--- config.mk ---
export PLATFORM = asap7
export DESIGN_NAME = radix4_booth_multiplier
export DESIGN_NICKNAME = d
export VERILOG_FILES = /design/src/rtl/radix4_booth_multiplier_pkg.sv /design/src/rtl/booth_recoder.sv /design/src/rtl/radix4_booth_multiplier.sv
export SDC_FILE = /design/constraint.sdc
export NUM_CORES = 1
export LEC_CHECK = 0
export BUFFER_PORTS_ARGS = -buffer_cell BUFx2_ASAP7_75t_R
export CELL_PAD_IN_SITES_DETAIL_PLACEMENT = 2
export CELL_PAD_IN_SITES_GLOBAL_PLACEMENT = 2
export CORE_MARGIN = 1
export CORE_UTILIZATION = 42
export CORNER = BC
export DETAILED_ROUTE_END_ITERATION = 16
export PLACE_DENSITY = 0.89
export SLEW_MARGIN = 0
export SYNTH_ARGS = -nofsm -noshare
export SYNTH_HDL_FRONTEND = slang
export SYNTH_SLANG_ARGS = --single-unit
--- constraint.sdc ---
# times in ps, capacitances in fF
create_clock -name clk -period 745 [get_ports clk]
set_input_delay 223.5 -clock clk [delete_from_list [all_inputs] [get_ports clk]]
set_output_delay 223.5 -clock clk [all_outputs]
set_load 0.5 [all_outputs]
--- src/rtl/radix4_booth_multiplier_pkg.sv ---
// Shared definitions for the radix-4 Booth sequential multiplier:
// FSM state encodings and default operand/working-register widths.
package radix4_booth_multiplier_pkg;

  localparam int N     = 8;
  localparam int ANS_W = 2 * N + 2;
  localparam int ITER  = N / 2;

  typedef enum logic [1:0] {
    S_IDLE = 2'd0,
    S_CALC = 2'd1,
    S_DONE = 2'd2
  } state_t;

endpackage

--- src/rtl/booth_recoder.sv ---
// Radix-4 Booth recoder: maps a multiplier bit triplet to an addend select
// of 0, +/-M or +/-2M.
module booth_recoder (
  input  logic [2:0] trip,
  output logic       zero,
  output logic       neg,
  output logic       two
);

  always_comb begin
    zero = 1'b0;
    neg  = 1'b0;
    two  = 1'b0;
    case (trip)
      3'b000, 3'b111: zero = 1'b1;
      3'b001, 3'b010: ;
      3'b011:         two  = 1'b1;
      3'b100: begin
        neg = 1'b1;
        two = 1'b1;
      end
      3'b101, 3'b110: neg = 1'b1;
      default:        zero = 1'b1;
    endcase
  end

endmodule

--- src/rtl/radix4_booth_multiplier.sv ---
// Sequential signed NxN multiplier, radix-4 Booth: one load cycle then N/2
// add/arithmetic-shift-by-2 iterations on the {A, Q, Qm1} working register.
module radix4_booth_multiplier
  import radix4_booth_multiplier_pkg::*;
#(
  parameter int N = 8
) (
  input  logic             clk,
  input  logic             rst,
  input  logic             go,
  input  logic [N-1:0]     mplier,
  input  logic [N-1:0]     mcand,
  output logic [1:0]       state,
  output logic [2*N+1:0]   ans,
  output logic             over
);

  localparam int AW = 2 * N + 2;
  localparam int IT = N / 2;
  localparam int CW = (IT > 1) ? $clog2(IT) : 1;

  state_t                state_q, state_d;
  logic [AW-1:0]         ans_q, ans_d;
  logic signed [N:0]     m_q, m_d;
  logic [CW-1:0]         count_q, count_d;

  logic                  sel_zero, sel_neg, sel_two;
  logic signed [N+1:0]   mag, addend, sum;

  booth_recoder u_recoder (
    .trip (ans_q[2:0]),
    .zero (sel_zero),
    .neg  (sel_neg),
    .two  (sel_two)
  );

  // Addend in N+2 bits so that -2M with M = -2^(N-1) stays representable.
  always_comb begin
    mag    = sel_two ? {m_q, 1'b0} : {m_q[N], m_q};
    addend = sel_zero ? '0 : (sel_neg ? -mag : mag);
    sum    = {ans_q[AW-1], ans_q[AW-1:N+1]} + addend;
  end

  always_comb begin
    state_d = state_q;
    ans_d   = ans_q;
    m_d     = m_q;
    count_d = count_q;
    case (state_q)
      S_IDLE: begin
        if (go) begin
          ans_d   = {{(N+1){1'b0}}, mplier, 1'b0};
          m_d     = {mcand[N-1], mcand};
          count_d = '0;
          state_d = S_CALC;
        end
      end
      S_CALC: begin
        ans_d   = {sum[N+1], sum, ans_q[N:2]};
        count_d = count_q + 1'b1;
        if (count_q == CW'(IT - 1)) state_d = S_DONE;
      end
      S_DONE: begin
        if (!go) state_d = S_IDLE;
      end
      default: state_d = S_IDLE;
    endcase
  end

  always_ff @(posedge clk or negedge rst) begin
    if (!rst) begin
      state_q <= S_IDLE;
      ans_q   <= '0;
      m_q     <= '0;
      count_q <= '0;
    end else begin
      state_q <= state_d;
      ans_q   <= ans_d;
      m_q     <= m_d;
      count_q <= count_d;
    end
  end

  assign state = state_q;
  assign ans   = ans_q;
  assign over  = (state_q == S_DONE);

endmodule

==> summary.txt, run 1 <==
Logic synthesis
  • Register area share after synthesis: around 28%
  • Post-Syn Area: 39.31 µm²
  • #FFs+latches synth: 29
  • Area leader, netlist: DFFASRHQNx1
  • YS warnings: 1
  • Yosys cell types: 47
  • Dominant synthesized flop cell: DFFASRHQNx1
  • Post-synth ARST share: 100.0%
  • Synth top area share: 27.97%
  • Post-Syn Instances: about 300
  • Area contributors post-synth: DFFASRHQNx1, AO21x1, XNOR2x2, AND3x1, OA211x2
  • Syn avg cell area: 0.1306 µm²

STA
  • Fmax: around 2000 MHz
  • Period utilization: 65.38%
  • Setup TNS: 0 ps
  • Unrepaired setup endpoints after global routing: no
  • Clk_skew: 3.495 ps
  • Worst relative slew slack: 43.49%
  • Max Slew Vio Count: 0
  • Final WS setup: 258.0 ps
  • Final worst path period need: 487.0 ps
  • Final setup vio count: 0
  • Final hold violation count: 0
  • Slew @ Worst Pin: 180.8 ps

Clock tree
  • Setup Fix Bufs, Post-CTS: 0
  • Clock transition at path regs: 22 ps
  • Root buf cell: BUFx2
  • Worst-skew pair later-pin latency: 37 ps
  • Worst-case clock buffer depth: 2
  • Clock tree sinks: 29
  • Clock H-tree levels: 2
  • TritonCTS Buffers: 5
  • Post-CTS Hold Buffers: 0
  • CTS tree: built
  • Cts repair resizes: 0

Min path
  • Min-delay src: ans[6]
  • Class of the worst hold path: flip-flop to flip-flop
  • Min-Delay Endpoint: ans[6]
  • Hold path cells: 1

Critical path
  • Slowest stage delay, CP: between 100 and 150 ps
  • CP Data Required Time: around 520 ps
  • Worst-path fanout max: 32
  • FF-to-FF Start: ans[2]
  • Startpoint Class: flip-flop
  • Worst Setup End Kind: primary output
  • Crit-path cells: INVx1 -> BUFx2
  • R2R Setup Slk: 280 ps
  • CP arrival: about 260 ps
  • Slowest stage cell, crit path: DFFASRHQNx1
  • Worst Setup Path Type: flip-flop to primary output
  • Worst Reg2Reg Path Length in Cells: 12
  • Reg-to-Reg End: ans[13]

Detailed routing
  • Starting DRT DRC Count: 93
  • Remaining DRCs: 0
  • DR WL/cell: 2.250 µm
  • Via count: 3046
  • Antenna viol nets, final: 0
  • Drt via density: between 7 and 8
  • Drt first pass iters: 2
  • Post-Route WL: 954 µm

Final layout
  • Nets: 374
  • Diode count: 0
  • Commonest non-fill, non-tap cell in the layout: BUFx2
  • Finished Core Util: 48.56%
  • Share of layout cells above drive strength 1: between 30% and 40%
  • Area growth from synthesis to layout: 12.20%
  • Commonest non-fill, non-tap cells in the layout: BUFx2, DFFASRHQNx1, TIEHIx1, INVx1, AO21x1

Floorplanning
  • Die width: 11.67 µm
  • # rows: 35
  • DIE AREA: between 100 and 150 µm²
  • Ports: 40
  • Total core area: 90.83 µm²
  • Chip height: 11.67 µm
  • Initial core utilization: 43.28%

GRT
  • Total grt overflow: 0
  • Gr usage total: slightly below 9%
  • Vias in the first global route: between 3000 and 4000
  • First-pass GRT wire length: 1530 µm
  • Pin count of the biggest net entering global routing: 33

Job
  • Max_cap viols: 0

Placed design
  • Pre-CTS setup slack: around 280 ps
  • Routability Congestion: 0.5596
  • I/O Buffers: 39
  • HPWL after DPL: 724.2 µm

Status
  • Status: finished clean
==> layer usage <==
layer | vias up | wire length, µm | GRT usage [%]
M1 | 1160 | - | -
M2 | 1735 | 379 | 19.74
M3 | 122 | 491 | 18.62
M4 | 29 | 51 | 1.685
M5 | 0 | 32 | 2.051
M6 | 0 | 0 | 0
M7 | - | 0 | 0
==> cell type report <==
type                    instances  area (µm²)
repair buffers                 39       2.843
fillers                       629       46.73
clock buffers                   7      0.6124
multi-input cells             220       25.00
well taps                      70       2.041
tie cells                      29       1.268
inverters                      30       1.341
flip-flops and latches         29       10.99
==> per-stage QoR <==
| stage | std cells | hold slack (ps) | cell area [µm²] |
|---|---|---|---|
| finish | 424 | 41.95 | 44.10 |
| global route | 424 | 43.94 | 44.10 |
| CTS | 424 | 42.25 | 44.10 |
| detailed placement | 417 | 42.13 | 43.49 |
| global placement | 417 | 41.55 | 43.49 |
| floorplan | 329 | 39.98 | 40.53 |
==> logic make-up after synthesis <==
logic type               after synthesis  synth area share (%)
AO/OA/AOI/OAI                        103                 32.12
XOR/XNOR                              17                 7.047
adder cells (fa/ha/maj)                5                 1.855
buffers and inverters                 51                 8.309
flip-flops                            29                 27.97
other                                  1                0.1113
AND/OR/NAND/NOR                       95                 22.59
==> worst max-delay path by stage <==
stage,start,endpoint,cells past startpoint
after floorplan,ans[1],ans[13],14
after global placement,ans[2],ans[13],12
after detailed placement,ans[2],ans[13],12
after CTS,ans[2],ans[2],2
after global routing,ans[2],ans[2],2
final,ans[2],ans[2],2
==> cells in the mapped netlist (2+ instances only) <==
cell,number
AND2x2,13
AND3x1,19
AND4x1,2
AND5x1,3
AO21x1,24
AO221x1,4
AO22x1,3
AO31x2,2
AO32x1,11
AOI211x1,6
AOI21x1,11
AOI221x1,2
AOI22x1,3
BUFx2,16
BUFx6f,2
DFFASRHQNx1,29
INVx1,28
INVx2,2
MAJx2,4
NAND2x1,14
NAND3x1,2
NOR2x1,13
OA211x2,14
OA21x2,11
OAI21x1,5
OAI22x1,2
OR2x2,6
OR3x1,13
OR4x1,6
XNOR2x1,2
XNOR2x2,11
XOR2x2,3
==> critical path, delay by kind of cell, from the launching register on <==
kind                   cells  cell delay [ps]
buffers and inverters      2              103
DFF                        1              120
==> flip-flops by register name, indices dropped and copies added (netlist names) <==
signal   count
ans         17
count_q      2
state        2
m_q          8
Power of run 1 is not shown: default switching activity piles up to over one toggle a cycle in this logic, so the estimate is an artifact.
==> run 2: changes to the inputs <==
ABC_AREA = 1   (was not set)
CORE_UTILIZATION = 34   (was 42)
PLACE_DENSITY = 0.79   (was 0.89)
clock period = 410 ps   (was 745 ps; I/O delays follow)
==> run 2 against run 1 <==
Effect of this change:
- final cell count is 11% higher
- clock skew is 1.0 ps lower
- routed wire length is 11% lower
- area after synthesis increased by 3.4%
==> summary.txt, run 2 <==
STA
  • Period utilization: between 80% and 90%
  • Setup TNS: 0 ps
  • Final worst path period need: around 350 ps
  • Final WS setup: 63.28 ps
  • Clk_skew: 2.499 ps
  • Final hold violation count: 0
  • Final setup vio count: 0
  • Unrepaired setup endpoints after global routing: no
  • Worst relative slew slack: 64.36%
  • Slew @ Worst Pin: 114.1 ps
  • Max Slew Vio Count: 0
  • Fmax: about 2900 MHz

Logic synthesis
  • Area contributors post-synth: DFFASRHQNx1, AOI21x1, NOR2x1, NAND2x1, AO21x1
  • Yosys cell types: 33
  • Post-Syn Instances: 331
  • #FFs+latches synth: 29
  • Post-Syn Area: 40.65 µm²
  • Synth cell count leaders: INVx1, AOI21x1, NOR2x1
  • YS warnings: 1
  • Area leader, netlist: DFFASRHQNx1
  • Post-synth ARST share: between 90% and 100%
  • Synth top area share: 27.04%
  • Dominant synthesized flop cell: DFFASRHQNx1
  • Syn avg cell area: 0.1228 µm²
  • Register area share after synthesis: between 20% and 30%
  • Most frequent cell after synthesis: INVx1

Floorplanning
  • Chip height: roughly 13 µm
  • Die width: 12.93 µm
  • # rows: 40
  • Initial core utilization: roughly a third
  • DIE AREA: 167.3 µm²
  • Ports: 40
  • Total core area: 117.8 µm²

Clock tree
  • Worst-case clock buffer depth: 2
  • TritonCTS Buffers: 5
  • Clock H-tree levels: 2
  • CTS tree: built
  • Cts repair resizes: 0
  • Root buf cell: BUFx4
  • Setup Fix Bufs, Post-CTS: 0
  • Clock tree sinks: 29
  • Worst-skew pair later-pin latency: between 40 and 50 ps
  • Clock transition at path regs: 15 ps
  • Post-CTS Hold Buffers: 0

Min path
  • Min-delay src: ans[13]
  • Class of the worst hold path: flip-flop to flip-flop
  • Min-Delay Endpoint: ans[13]
  • Hold path cells: 1

Final layout
  • Diode count: 0
  • Commonest non-fill, non-tap cell in the layout: INVx1
  • Share of layout cells above drive strength 1: 21.99%
  • Commonest non-fill, non-tap cells in the layout: INVx1, AOI21x1, NOR2x1, BUFx2, NAND2x1
  • Sequential Area: roughly 11 µm²
  • Fillers: 772
  • Max reg flops: 17
  • Area of the multi-input gates: 25.46 µm²
  • Area growth from synthesis to layout: 14.42%
  • Nets: between 400 and 500

GRT
  • Vias in the first global route: 2930
  • Pin count of the biggest net entering global routing: 30
  • Total grt overflow: 0
  • Gr usage total: 6.614%
  • First-pass GRT wire length: 1430 µm

Critical path
  • R2R Setup Slk: ~63 ps
  • FF-to-FF Start: ans[2]
  • Reg-to-Reg End: ans[15]
  • Startpoint Class: flip-flop
  • Worst-path fanout max: 11
  • CP arrival: ~370 ps
  • Worst Setup Path Type: flip-flop to flip-flop
  • Worst Reg2Reg Path Length in Cells: 15
  • Crit-path cells: INVx4 -> NAND3x1 -> AOI21x1 -> OAI21x1 -> NAND2x2 -> NOR2x2 -> NOR2x1 -> NOR2x1 -> NAND2x1 -> NAND2x1 -> NOR2x1 -> AOI21x1 -> OAI21x1 -> AND2x2 -> OAI21x1
  • CP Data Required Time: 438 ps
  • Worst Setup End Kind: flip-flop
  • CP top delay family: simple AND/OR/NAND/NOR gates
  • Slowest stage delay, CP: 70 ps
  • Slowest stage cell, crit path: DFFASRHQNx1
  • WP buf/inv: 1

Placed design
  • HPWL after DPL: 716.1 µm
  • Pre-CTS setup slack: 65.00 ps
  • I/O Buffers: 39
  • Routability Congestion: between 0.5 and 0.6

Status
  • Status: finished clean

Detailed routing
  • Drt first pass iters: 4
  • Antenna viol nets, final: 0
  • Remaining DRCs: 0
  • Drt via density: 6.183
  • DR WL/cell: between 1.5 and 2 µm
  • Starting DRT DRC Count: 21
  • Post-Route WL: 846 µm
  • Via count: roughly 2900

Job
  • Max_cap viols: 0
run 2: final cells by class:
cell class	instances	share of cell area (%)
clock buffers	8	2.257
well taps	80	5.016
inverters	52	5.329
multi-input cells	233	54.73
flip-flops and latches	29	23.64
tie cells	29	2.727
repair buffers	40	6.301
run 2: worst max-delay path by stage:
stage	depth (start not counted)	slack, ps	to	startpoint
finish	15	63	ans[15]	ans[2]
global placement	15	68	ans[15]	ans[2]
CTS	15	62	ans[15]	ans[2]
global route	15	47	ans[15]	ans[2]
detailed placement	15	65	ans[15]	ans[2]
floorplan	17	111	ans[15]	ans[0]
run 2: logic make-up (layout without fill, tap and decap cells):
family          after synthesis  count (layout)  synth area share [%]
compound gates              115             115                 30.63
xor+xnor                      5               5                 2.009
fa+ha+maj                     2               2                0.8250
buf+inv                      68             100                 10.22
flops                        29              29                 27.04
other cells                   1              29                0.1076
simple gates                111             111                 29.16
run 2: metrics by stage:
| step | std cells | hold slack, ps | area, µm² | utilization [%] |
|---|---|---|---|---|
| detailed placement | 463 | 44.66 | 45.46 | 38.59 |
| CTS | 471 | 45.70 | 46.51 | 39.48 |
| finish | 471 | 45.20 | 46.51 | 39.48 |
| global route | 471 | 46.25 | 46.51 | 39.48 |
| global placement | 463 | 44.64 | 45.46 | 38.59 |
| floorplan | 359 | 41.75 | 41.87 | - |
run 2: metal layers:
layer  vias up  track usage (%)  wire length (µm)
M7           -                0                 0
M6           0                0                 0
M1        1161                -                 -
M5           0            1.665                27
M3          88            13.90               437
M2        1629            14.77               343
M4          34            1.780                37
Power of run 2 is left out for the same reason.
